**src/rtl/mem_ctrl.sv**
```systemverilog
// Memory-manager responder: arbitrates core fetch and MEM-stage requests onto a
// byte-wide single-port RAM, assembling little-endian 32-bit read words.
module mem_ctrl #(
  parameter int ADDR_W = 32,
  parameter int RAM_AW = 17
) (
  input  logic              clk,
  input  logic              rst,
  input  logic              pc_valid_i,
  input  logic [ADDR_W-1:0] rom_addr_i,
  input  logic [1:0]        rwtype_i,
  input  logic [ADDR_W-1:0] ram_addr_i,
  input  logic [7:0]        ram_data_i,
  output logic [31:0]       data_o,
  output logic              stall_o,
  input  logic [7:0]        mem_din,
  output logic [RAM_AW-1:0] mem_a,
  output logic [7:0]        mem_dout,
  output logic              mem_wr
);

  typedef enum logic [1:0] {IDLE, RD, WR, DONE} state_t;

  state_t            state;
  logic [2:0]        cnt;
  logic [RAM_AW-1:0] base;
  logic [7:0]        b0, b1, b2;

  logic              mem_rd_req;
  logic              mem_wr_req;
  logic              req;
  logic [RAM_AW-1:0] req_addr;

  // Only the low RAM_AW address bits reach the RAM; the rest are deliberately dropped.
  logic unused_addr_bits;
  assign unused_addr_bits = ^{rom_addr_i[ADDR_W-1:RAM_AW], ram_addr_i[ADDR_W-1:RAM_AW]};

  always_comb begin
    mem_rd_req = (rwtype_i == 2'b01);
    mem_wr_req = (rwtype_i == 2'b10);
    req        = mem_rd_req | mem_wr_req | pc_valid_i;
    // MEM-stage requests win over instruction fetch.
    req_addr   = (mem_rd_req | mem_wr_req) ? ram_addr_i[RAM_AW-1:0]
                                           : rom_addr_i[RAM_AW-1:0];
  end

  // The core may only advance on DONE; in reset the core must not be held.
  assign stall_o = rst & ((state == RD) | (state == WR) | ((state == IDLE) & req));

  // NOTE: every register here uses non-blocking assignment so all state updates on an
  // edge see the pre-edge values; the byte holding registers are reset too since they
  // are few flops and keep data_o deterministic.
  always_ff @(posedge clk or negedge rst) begin
    if (!rst) begin
      state    <= IDLE;
      cnt      <= 3'd0;
      base     <= '0;
      b0       <= 8'h00;
      b1       <= 8'h00;
      b2       <= 8'h00;
      data_o   <= 32'h0;
      mem_a    <= '0;
      mem_dout <= 8'h00;
      mem_wr   <= 1'b0;
    end else begin
      case (state)
        IDLE: begin
          if (req) begin
            base  <= req_addr;
            mem_a <= req_addr;
            cnt   <= 3'd0;
            if (mem_wr_req) begin
              mem_dout <= ram_data_i;
              mem_wr   <= 1'b1;
              state    <= WR;
            end else begin
              mem_wr <= 1'b0;
              state  <= RD;
            end
          end
        end
        RD: begin
          // RAM data trails the address by one cycle, so capture lags issue by one count.
          if (cnt < 3'd3) mem_a <= base + RAM_AW'(cnt + 3'd1);
          case (cnt)
            3'd1: b0 <= mem_din;
            3'd2: b1 <= mem_din;
            3'd3: b2 <= mem_din;
            3'd4: begin
              data_o <= {mem_din, b2, b1, b0};
              state  <= DONE;
            end
            default: ;
          endcase
          cnt <= cnt + 3'd1;
        end
        WR: begin
          mem_wr <= 1'b0;
          state  <= DONE;
        end
        DONE: state <= IDLE;
        default: state <= IDLE;
      endcase
    end
  end

endmodule
```
**config.mk**
```make
export PLATFORM = ihp-sg13g2
export DESIGN_NAME = mem_ctrl
export DESIGN_NICKNAME = d
export VERILOG_FILES = /design/src/rtl/mem_ctrl.sv
export SDC_FILE = /design/constraint.sdc
export NUM_CORES = 1
export LEC_CHECK = 0
export BUFFER_PORTS_ARGS = -buffer_cell sg13g2_buf_2
export CAP_MARGIN = 20
export CORE_MARGIN = 20
export CORE_UTILIZATION = 30
export CTS_CLUSTER_SIZE = 8
export DETAILED_ROUTE_END_ITERATION = 6
export GPL_TIMING_DRIVEN = 0
export PLACE_DENSITY_LB_ADDON = 0.15
export SLEW_MARGIN = 40
export SYNTH_ARGS = -nofsm -noshare
export SYNTH_HDL_FRONTEND = slang
export SYNTH_SLANG_ARGS = --single-unit
```
**constraint.sdc**
```tcl
create_clock -name clk -period 3.7 [get_ports clk]
set_clock_uncertainty 0.2 [all_clocks]
set_input_delay 0.37 -clock clk [delete_from_list [all_inputs] [get_ports clk]]
set_output_delay 0.37 -clock clk [all_outputs]
set_load 0.005 [all_outputs]
```
==> results.env, run 1 <==
WORST_SLACK_NS=1.39
NUMBER_OF_GLOBAL_ROUTE_VIAS_BEFORE_REPAIR=3884
YOSYSSEQAREASHARE_PCT=55.9
DETAIL_ROUTE.ITER0.VIOLATIONS=188
PERIOD_NEEDED_NS=2.31
METAL4WIRELENGTH_MICRONS=85
MOST-COMMON-LAYOUT-CELLS='122 x buf_2, 104 x dfrbpq_1, 100 x mux2_1'
IR_WORST_VDD_mV=5.14
REMAINING_DRC_ERRORS=0
YS_DOMINANT_REG_CELL='dfrbpq_1'
GRT_FIRST_PASS_WIRELENGTH_MICRONS=29400
PRE_CTS_SLACK_NS=1.36
TOTAL_ROUTING_USAGE_GR_PCT=5.93
FIN_TNS_SETUP_NS=0
FINAL_CORE_UTILIZATION_PCT=37.9
DIE_H_MICRONS=214
WORST_PATH_LARGEST_CELL_DELAY_NS=0.28
NATURE_OF_THE_CRITICAL_PATH_ENDPOINT='primary output'
OVERALL_POWER_OF_THE_COMPLETED_LAYOUT_W=0.00516
FINALWIRELENGTH_MICRONS=20000
TAP_CELLS=0
GRT_START_MAX_NET_PINS=17
RESULT_OF_THE_RUN='complete, but fails checks'
ANTENNA_CELLS_INSERTED=0
CTSLONGESTPATHBUFFERS=2
WL_PER_CELL_MICRONS=33.7
CLK_PIN_SLEW_WORST_PATHS_NS=0.03
TOTAL_LENGTH_OF_ROUTED_METAL3_WIRES_MICRONS=8910
CTS_TREE='built'
OVERFLOW=0
NUMBER_OF_PLACEMENT_ROWS=45
CRITICALPATHCATEGORY='in2out'
POST_CTS_RESIZE_COUNT=0
MAX-SLEW-MARGIN-REL_PCT=86.8
CRIT_PATH_MAX_FANOUT=8
ROUTE.LAYER.METAL2.WL_MICRONS=11000
CLOCK_TREE.HTREE_LEVEL_COUNT=4
FINAL_WEIGHTED_CONGESTION_OF_ROUTABILITY_DRIVEN_GLOBAL_PLACEMENT=0.527
INITIAL_CORE_UTIL_PCT=30.8
SYN-INSTANCE-COUNT=418
SYN2LAYOUT_AREA_GROWTH_PCT=22.9
WORST_SLEW_PIN_SLEW_NS=0.332
DETAILED_PLACE_HPWL_MICRONS=15700
SYN_AREA_PER_CELL_SQ_UM=21.8
NUMBER_OF_HOLD_SLACK_VIOLATIONS_IN_THE_FINAL_TIMING_REPORT=0
FLOORPLAN.DIE.WIDTH_MICRONS=214
CELLS_TRAVERSED_ALONG_THE_WORST_TIMING_PATH='buf_2 > xor2_1 > buf_4 > buf_1 > buf_8 > buf_1 > nor2_1 > a21oi_1 > buf_2'
HOLD_PATH.CLASS='in2reg'
CTS_POST_SETUP_BUFFERS_INSERTED=0
POST_ROUTE_CELLS_DRIVE_ABOVE_1_SHARE_PCT=28.2
PORT_BUFFERS=113
DRTANTENNAVIOLNETS=0
CTS_SINKS=104
FANOUT_VIOLATIONS=1
FINALNETCOUNT=672
CELLPOWERDENSITY_nW_PER_UM2=461
SYNTH.CELL_AREA_SQ_UM=9120
FMAX_MHz=433
POSTCTSHOLDBUFS=0
P_LEAK_nW=1230
CRIT_ARRIVAL_NS=1.74
YOSYS_WARNINGS=1
WORST-ENDPOINT-REQUIRED_NS=3.13
FLOP_AND_LATCH_COUNT_OUT_OF_SYNTHESIS=104
DESIGN.PORTCOUNT=144
CORE_AREA_SQ_UM=29600
DRTPASS1ITERATIONS=4
ROUTE.VIAS.TOTAL=3564
CAP_VIOL_MAX_COUNT=0
DESIGN.DIE.AREA_SQ_UM=45900
FAILED_CHECKS='fanout limit'
TIMING.FINAL.MAX_SLEW_VIOLATIONS=0
PERIOD_UTILIZATION_PCT=62.5
MOSTFREQUENTLAYOUTCELL='buf_2'
SYNTH_NETS=503
CPMAXSTAGEDELAYCELL='buf_1'
GRT_SETUP_UNREPAIRED='false'
INITIAL_ANTENNA_VIOLATION_COUNT=0
DRT-VIAS-PER-INSTANCE=6.01
CTS-BUFFERS-INSERTED=17
YOSYS.CELL_TYPES.COUNT=32
FINAL-SETUP-VIOL-COUNT=0
CLOCK_LATENCY_LATE_SINK_NS=0.30
CP-START-KIND='input port'
CTS-ROOT-BUF='buf_8'
==> layer usage <==
metal	part of all wire [%]	track usage [%]
Metal3	45	9.52
Metal5	0	0
Metal2	55	14.8
Metal4	0.43	0
==> state kept, by name (all words and copies together), names as in the netlist <==
signal / flops
b0: 8
b1: 8
b2: 8
base: 17
cnt: 3
data_o: 32
mem_a: 17
mem_dout: 8
mem_wr: 1
state: 2
==> stage by stage <==
step / instances / hold slack, ns / cell area [sq um]
floorplan: 418 / 0.0699 / 9120
global placement: 531 / 0.0749 / 10100
finish: 593 / 0.0560 / 11200
detailed placement: 568 / 0.0783 / 10400
CTS: 593 / 0.0456 / 11200
global route: 593 / 0.0103 / 11200
==> path summary, 6_finish.rpt <==
path	slack, ns	to	depth (start not counted)	from
max in group asynchronous	2.36	data_o[14]	5	rst
max reg2reg	1.73	base[14]	9	state[0]
min	0.06	mem_dout[2]	2	ram_data_i[2]
min reg2reg	0.09	mem_a[6]	2	mem_a[6]
max	1.39	stall_o	9	rwtype_i[0]
min in group asynchronous	0.36	data_o[23]	3	rst
==> logic make-up after synthesis <==
logic type                synth area share [%]
buffers and inverters                     6.81
and+or+nand+nor                           9.77
muxes                                     19.9
AOI/OAI and AO/OA                         5.73
DFF                                       55.9
xor gates and xnor gates                  1.91
==> report_power, final <==
part	internal (W)	switching, W
Sequential	0.00231	0.000208
Combinational	0.000923	0.000728
Clock	0.000654	0.000339
==> area by class of cell <==
cell class / instances / area [sq um]
Timing Repair Buffer: 150 / 1290
Multi-Input combinational cell: 265 / 3400
Buffer: 31 / 523
Sequential cell: 104 / 5090
Clock buffer: 17 / 749
Clock inverter: 8 / 43.5
Inverter: 18 / 98.0
Fill cell: 1839 / 18400
==> cells in the mapped netlist (5+ instances only) <==
| cell | number | area [sq um] |
|---|---|---|
| dfrbpq_1 | 104 | 5090 |
| nand3_1 | 6 | 54.4 |
| inv_1 | 18 | 98.0 |
| and2_1 | 6 | 54.4 |
| buf_8 | 15 | 354 |
| mux2_1 | 100 | 1810 |
| o21ai_1 | 32 | 290 |
| xnor2_1 | 8 | 116 |
| nand2b_1 | 5 | 45.4 |
| nor4_1 | 7 | 76.2 |
| nor3_1 | 9 | 81.6 |
| buf_2 | 9 | 81.6 |
| buf_4 | 5 | 72.6 |
| a21oi_1 | 12 | 109 |
| nor2_1 | 22 | 160 |
| nand2_1 | 26 | 189 |
==> critical path: cells and delay by family <==
family | cells | cell delay [ns]
AOI/OAI and AO/OA | 1 | 0.10
buffers and inverters | 6 | 1.02
xor gates and xnor gates | 1 | 0.15
and+or+nand+nor | 1 | 0.09
No activity file was read; power rests on OpenSTA's default activity.
==> run 2, diff against run 1 <==
- ABC_AREA: not set -> 1
- clock period: 3.7 -> 1.89 ns (I/O delays scaled with it)
==> run 2 against run 1 <==
Against the previous run:
- the flow finishes with violations (fanout limit, setup timing)
- via count rose by 13%
- wire length increased by 3.6%
- clock power grew 100%
- setup slack got worse by 1.5 ns
- combinational power increased by 61%
==> results.env, run 2 <==
NUMBER_OF_GLOBAL_ROUTE_VIAS_BEFORE_REPAIR=4270
POST-SYNTH-TOP-AREA-CELL='dfrbpq_1'
NUMBER_OF_CELLS_ON_THE_CRITICAL_PATH=15
SYN-INSTANCE-COUNT=454
CTSLONGESTPATHBUFFERS=2
FAILED_CHECKS='fanout limit, setup timing'
FINALNETCOUNT=793
REGISTERS_WITH_THE_MOST_FLIP_FLOPS='data_o x32, base x17, mem_a x17'
YOSYS.AREA.TOP_TYPE_SHARE_PCT=60.5
CELLPOWERDENSITY_nW_PER_UM2=815
CTS-BUFFERS-INSERTED=17
CRITICALPATHCATEGORY='reg2reg'
INITIAL_ANTENNA_VIOLATION_COUNT=0
YOSYS.CELL_TYPES.COUNT=23
NUMBER_OF_HOLD_SLACK_VIOLATIONS_IN_THE_FINAL_TIMING_REPORT=0
CLOCK_TREE.HTREE_LEVEL_COUNT=4
NFILLCELLS=1628
FINAL-SETUP-VIOL-COUNT=6
FIN_TNS_SETUP_NS=-0.611
NATURE_OF_THE_CRITICAL_PATH_ENDPOINT='flip-flop'
WORST_SETUP_PATH_ENDPOINT='mem_a[15]'
CP_TOP_FAMILY='simple AND/OR/NAND/NOR gates'
PORT_BUFFERS=113
HOLD_PATH.CLASS='in2reg'
DETAIL_ROUTE.ITER0.VIOLATIONS=168
P_LEAK_nW=1050
FLOORPLAN.DIE.WIDTH_MICRONS=208
WORST_SLACK_NS=-0.153
YOSYSSEQAREASHARE_PCT=60.5
MAX-SLEW-MARGIN-REL_PCT=89.7
TAP_CELLS=0
DRTANTENNAVIOLNETS=0
FMAX_MHz=489
MOST_NUMEROUS_CELL_TYPES_IN_THE_SYNTHESIZED_NETLIST='104 x dfrbpq_1, 100 x o21ai_1, 69 x nand2_1'
CORE_AREA_SQ_UM=27200
SYN2LAYOUT_AREA_GROWTH_PCT=38.9
DIE_H_MICRONS=208
MOSTFREQUENTLAYOUTCELL='buf_2'
CRIT_ARRIVAL_NS=2.02
CLK_PIN_SLEW_WORST_PATHS_NS=0.03
CLOCK_LATENCY_LATE_SINK_NS=0.30
ROUTE.VIAS.TOTAL=4041
TOTAL_ROUTING_USAGE_GR_PCT=6.44
WL_PER_CELL_MICRONS=28.7
CPMAXSTAGEDELAYCELL='dfrbpq_2'
FANOUT_VIOLATIONS=1
FINAL_CORE_UTILIZATION_PCT=43.1
SYN_AREA_PER_CELL_SQ_UM=18.6
CTS_TREE='built'
FF2FF_SETUP_SLACK_NS=-0.15
CTS-ROOT-BUF='buf_8'
FINALWIRELENGTH_MICRONS=20700
CRITICAL_PATH.REG2REG.STARTPOINT='base[0]'
FINAL_WEIGHTED_CONGESTION_OF_ROUTABILITY_DRIVEN_GLOBAL_PLACEMENT=0.511
NUMBER_OF_PLACEMENT_ROWS=43
GRT_SETUP_UNREPAIRED='true'
DESIGN.DIE.AREA_SQ_UM=43100
POST_ROUTE_CELLS_DRIVE_ABOVE_1_SHARE_PCT=21.9
ANTENNA_CELLS_INSERTED=0
YOSYS-TOP-CELLS-AREA='dfrbpq_1 60%, o21ai_1 11%, mux2_1 7.5%, nand2_1 5.9%, a21oi_1 2.6%'
CRITPATHBUFINV=2
CP-START-KIND='flip-flop'
PERIOD_NEEDED_NS=2.04
CTS_SINKS=104
DETAILED_PLACE_HPWL_MICRONS=15100
DRT-VIAS-PER-INSTANCE=5.60
FLIP_FLOP_COUNT_OF_THE_LARGEST_REGISTER_ALL_COPIES_AND_WORDS_ADDED=32
YS_DOMINANT_REG_CELL='dfrbpq_1'
CELLS_TRAVERSED_ALONG_THE_WORST_TIMING_PATH='nor2_2 > o21ai_1 > buf_2 > nand2_2 > nand2_2 > nand4_1 > nor3_2 > nand4_1 > buf_2 > nor3_2 > nand2_2 > nor2b_2 > xnor2_1 > o21ai_1 > nand2_1'
SYNTH.CELL_AREA_SQ_UM=8430
CRIT_PATH_MAX_FANOUT=4
WORST_PATH_LARGEST_CELL_DELAY_NS=0.19
TIMING.FINAL.MAX_SLEW_VIOLATIONS=0
WORST_SLEW_PIN_SLEW_NS=0.259
DRTPASS1ITERATIONS=4
CRITICAL-PATH-TOP-CELL-BY-COUNT='nand2_2'
OVERFLOW=0
YOSYS_WARNINGS=1
IR_WORST_VDD_mV=7.18
DESIGN.PORTCOUNT=144
PERIOD_UTILIZATION_PCT=108
INITIAL_CORE_UTIL_PCT=31.0
WORSTREG2REGEND='mem_a[15]'
GRT_START_MAX_NET_PINS=17
SYNTH_NETS=539
GRT_FIRST_PASS_WIRELENGTH_MICRONS=30300
RESULT_OF_THE_RUN='complete, but fails checks'
MULTI_INPUT_COMB_AREA_SQ_UM=2960
WORST-ENDPOINT-REQUIRED_NS=1.87
LARGEST_REGISTER='data_o'
REMAINING_DRC_ERRORS=0
CAP_VIOL_MAX_COUNT=0
MOST-COMMON-LAYOUT-CELLS='119 x buf_2, 100 x o21ai_1, 100 x dfrbpq_1'
SYNTH_MOST_COMMON_CELL='dfrbpq_1'
SEQCELLAREA_SQ_UM=5100
HOLDCRITSTARTPOINT='rom_addr_i[16]'
RR_WORST_DEPTH=15
WORST_SETUP_PATH_STARTPOINT='base[0]'
FLOP_AND_LATCH_COUNT_OUT_OF_SYNTHESIS=104
[run 2: cell types whose count changed in the layout (fill, tap and decap cells not counted), sizes merged, moves of 15 or more]
cell | before | now
buf | 198 | 227
dlygate4sd3 | 0 | 53
inv | 26 | 45
mux2 | 100 | 35
nand2 | 28 | 72
nor2 | 24 | 9
o21ai | 32 | 100
[run 2: power breakdown]
group	internal [W]	switching, W	total [W]
combinational	0.00133	0.00133	0.00265
sequential	0.00450	0.000396	0.00490
clock	0.00132	0.000664	0.00199
[run 2: final cells by class]
class                      count  share of cell area [%]
buffer                        21                    1.63
clock buffer                  24                    6.84
clock inverter                 8                   0.372
inverter                      37                    1.74
multi-input combinational    292                    25.3
sequential                   104                    43.6
timing repair buffer         235                    20.6
[run 2: kinds of logic after synthesis]
group	count (synthesis)	share of synthesized area [%]
mux	35	7.53
simple gates	119	11.6
compound gates	126	13.6
buf+inv	58	4.65
xor+xnor	12	2.07
flops	104	60.5
[run 2: worst min-delay path by stage]
| stage | slack, ns | depth (start not counted) | endpoint |
|---|---|---|---|
| after floorplan | 0.07 | 2 | b0[0] |
| after global placement | 0.08 | 2 | data_o[31] |
| after detailed placement | 0.08 | 2 | b0[5] |
| after CTS | 0.0004 | 4 | base[16] |
| after global routing | 0.03 | 4 | base[16] |
| final | 0.03 | 4 | base[16] |
[run 2: timing repair]
action | 4_1_cts | 5_1_grt
gates cloned | 0 | 0
hold buffers | 53 | 0
pin swaps | 7 | 12
resized for setup | 5 | 9
setup buffers | 33 | 5
hold endpoints to repair | 59 | 0
setup endpoints to repair | 14 | 25
[run 2: stage by stage]
stage / hold WS [ns] / setup slack, ns / power [W] / cell area, sq um / cells
6_report: 0.0339 / -0.153 / 0.00954 / 11700 / 721
2_1_floorplan: 0.0676 / -0.0258 / 0.00621 / 8430 / 454
3_3_place_gp: 0.0768 / -0.455 / 0.00721 / 9460 / 567
4_1_cts: 0.000434 / -0.0772 / 0.00960 / 11700 / 721
5_1_grt: 0.0338 / -0.311 / 0.0101 / 11700 / 721
3_5_place_dp: 0.0807 / -0.485 / 0.00733 / 9720 / 603
[run 2: per-layer routing]
metal,wire length (microns),vias up,track usage [%]
Metal5,10,-,0
Metal4,509,2,0.260
Metal3,9420,73,10.4
Metal2,10700,1838,15.6
Metal1,-,2128,-
[run 2: worst min-delay path: cells and delay by family]
family,cells,cell delay [ns]
buffers and inverters,1,0.06
AOI/OAI and AO/OA,2,0.16
and+or+nand+nor,1,0.08
==> run 3, diff against run 2 <==
- ABC_AREA: 1 -> not set
==> run 3 against run 2 <==
Against the previous run:
- the run ends with fanout limit unresolved
- critical endpoint is now data_o[31]
- register-to-register slack improved by 0.26 ns
- cell count fell by 12%
- setup slack better by 0.26 ns
- utilization decreased by 2.8 points
- largest cell class unchanged
- sequential cell count unchanged
- sequential power is essentially flat
==> results.env, run 3 (synthesis gave the netlist of run 1 again) <==
RESULT_OF_THE_RUN='complete, but fails checks'
FAILED_CHECKS='fanout limit'
FINALWIRELENGTH_MICRONS=20500
CELLPOWERDENSITY_nW_PER_UM2=855
PRE_CTS_SLACK_NS=-0.195
CTS_TREE='built'
CORE_AREA_SQ_UM=29600
CRITICAL_PATH.REG2REG.STARTPOINT='state[0]'
DRTANTENNAVIOLNETS=0
CLOCK_TREE.HTREE_LEVEL_COUNT=4
NFILLCELLS=1796
WORSTREG2REGEND='data_o[31]'
DESIGN.DIE.AREA_SQ_UM=45900
NATURE_OF_THE_CRITICAL_PATH_ENDPOINT='flip-flop'
DPL_CELL_AREA_SQ_UM=10400
REGISTERS_WITH_THE_MOST_FLIP_FLOPS='data_o x32, base x17, mem_a x17'
DRTPASS1ITERATIONS=4
REMAINING_DRC_ERRORS=0
IR_WORST_VDD_mV=10.5
RR_WORST_DEPTH=9
FINAL_WEIGHTED_CONGESTION_OF_ROUTABILITY_DRIVEN_GLOBAL_PLACEMENT=0.527
CLOCK_LATENCY_LATE_SINK_NS=0.30
FLIP_FLOP_COUNT_OF_THE_LARGEST_REGISTER_ALL_COPIES_AND_WORDS_ADDED=32
DETAIL_ROUTE.ITER0.VIOLATIONS=176
CRITICALPATHCATEGORY='reg2reg'
PORT_BUFFERS=113
NUMBER_OF_GLOBAL_ROUTE_VIAS_BEFORE_REPAIR=4078
CTS_POST_SETUP_BUFFERS_INSERTED=0
CTS-ROOT-BUF='buf_8'
CTS_SINKS=104
WORST_HOLD_PATH.ENDPOINT='base[5]'
CTS-BUFFERS-INSERTED=17
FF2FF_SETUP_SLACK_NS=0.10
TAP_CELLS=0
ANTENNA_CELLS_INSERTED=0
METAL4WIRELENGTH_MICRONS=163
ROUTE.LAYER.METAL2.WL_MICRONS=11300
MOST-COMMON-LAYOUT-CELLS='131 x buf_2, 104 x dfrbpq_1, 100 x mux2_1'
CRIT_ARRIVAL_NS=1.77
CLK_PIN_SLEW_WORST_PATHS_NS=0.03
TIMING.FINAL.MAX_SLEW_VIOLATIONS=0
DETAILED_PLACE_HPWL_MICRONS=15700
INITIAL_CORE_UTIL_PCT=30.8
MOSTFREQUENTLAYOUTCELL='buf_2'
WORST_SLACK_NS=0.104
ROUTE.VIAS.TOTAL=3749
CAP_VIOL_MAX_COUNT=0
PERIOD_NEEDED_NS=1.79
POST_ROUTE_CELLS_DRIVE_ABOVE_1_SHARE_PCT=27.7
SYN2LAYOUT_AREA_GROWTH_PCT=30.8
MAX-SLEW-MARGIN-REL_PCT=86.7
FINAL-SETUP-VIOL-COUNT=0
CPMAXSTAGEDELAYCELL='buf_1'
NUMBER_OF_HOLD_SLACK_VIOLATIONS_IN_THE_FINAL_TIMING_REPORT=0
WHS_NS=0.0130
PERIOD_UTILIZATION_PCT=94.5
FINALNETCOUNT=715
CP-START-KIND='flip-flop'
NUMBER_OF_CELLS_ON_THE_CRITICAL_PATH=9
TIMING.HOLD.WORST_PATH_DEPTH=4
DIE_H_MICRONS=214
P_LEAK_nW=1200
FLOORPLAN.DIE.WIDTH_MICRONS=214
GRT_SETUP_UNREPAIRED='false'
GRT_FIRST_PASS_WIRELENGTH_MICRONS=30200
FMAX_MHz=560
DESIGN.PORTCOUNT=144
WL_PER_CELL_MICRONS=32.2
WORST_PATH_LARGEST_CELL_DELAY_NS=0.24
HOLD_PATH.CLASS='in2reg'
CRIT_PATH_MAX_FANOUT=8
CP_TOP_FAMILY='buffers and inverters'
HOLDCRITSTARTPOINT='ram_addr_i[5]'
INITIAL_ANTENNA_VIOLATION_COUNT=0
DRT-VIAS-PER-INSTANCE=5.89
NUMBER_OF_PLACEMENT_ROWS=45
TOTAL_LENGTH_OF_ROUTED_METAL3_WIRES_MICRONS=9020
CELLS_TRAVERSED_ALONG_THE_WORST_TIMING_PATH='buf_8 > buf_1 > nand2b_1 > buf_2 > nor4_2 > buf_2 > buf_8 > buf_1 > mux2_1'
FANOUT_VIOLATIONS=1
CRITPATHBUFINV=6
CTSLONGESTPATHBUFFERS=2
OVERFLOW=0
WORST-ENDPOINT-REQUIRED_NS=1.87
TOTAL_ROUTING_USAGE_GR_PCT=6.05
FINALINSTANCEAREA_SQ_UM=11900
WORST_SLEW_PIN_SLEW_NS=0.332
LARGEST_REGISTER='data_o'
GRT_START_MAX_NET_PINS=17
[run 3: cell count changes in the layout (fill, tap and decap cells not counted), moves of 7 or more]
cell / before / now
a21oi_1: 24 / 12
nand2b_1: 18 / 5
buf_8: 2 / 16
o21ai_1: 100 / 32
dlygate4sd3_1: 53 / 43
nor4_1: 0 / 7
nor2_1: 7 / 22
buf_1: 86 / 30
mux2_1: 35 / 100
inv_1: 44 / 26
nand2_1: 66 / 26
buf_2: 119 / 131
[run 3: area by class of cell]
type | count | area, sq um | share of cell area [%]
sequential | 104 | 5090 | 42.7
multi-input combinational | 265 | 3400 | 28.5
timing repair buffer | 193 | 2010 | 16.9
clock buffer | 17 | 749 | 6.29
buffer | 31 | 523 | 4.38
inverter | 18 | 98.0 | 0.822
clock inverter | 8 | 43.5 | 0.365
[run 3: worst reg2reg max path, delay by kind of cell (launching register included)]
| kind | cells | stage delay (ns) |
|---|---|---|
| flip-flops | 1 | 0.19 |
| multiplexers | 1 | 0.22 |
| buffers and inverters | 6 | 0.88 |
| AND/OR/NAND/NOR | 2 | 0.19 |
[run 3: per-layer routing]
metal   track usage, %  up-vias  part of all wire (%)
Metal2            15.3     1760                    55
Metal5               0        -                     0
Metal3            9.55       32                    44
Metal4               0        0                  0.80
Metal1               -     1957                     -
[run 3: per-stage QoR]
| step | total power (W) | std cells | util [%] | setup TNS (ns) |
|---|---|---|---|---|
| 6_report | 0.0102 | 636 | 40.3 | 0 |
| 5_1_grt | 0.0107 | 636 | 40.3 | 0 |
| 4_1_cts | 0.0103 | 636 | 40.3 | 0 |
| 3_5_place_dp | 0.00826 | 568 | 35.2 | -2.37 |
| 3_3_place_gp | 0.00811 | 531 | 34.3 | -10.02 |
| 2_1_floorplan | 0.00701 | 418 | - | 0 |
[run 3: how the worst max path moves through the flow]
stage,from,to,slack (ns)
after floorplan,cnt[1],mem_a[16],0.63
after global placement,rst,stall_o,-0.22
after detailed placement,rwtype_i[0],mem_a[1],-0.19
after CTS,state[0],mem_a[14],0.02
after global routing,state[0],data_o[15],0.01
final,state[0],data_o[31],0.10
[run 3: power by group]
group	internal (W)	total, W	switching [W]
sequential	0.00453	0.00493	0.000408
combinational	0.00188	0.00332	0.00144
clock	0.00128	0.00194	0.000662
[run 3: timing repair]
action / CTS / global route
hold endpoints to repair: 56 / 0
hold buffers: 43 / 0
endpoints found under the setup margin: 10 / 11
gates resized for setup: 3 / 6
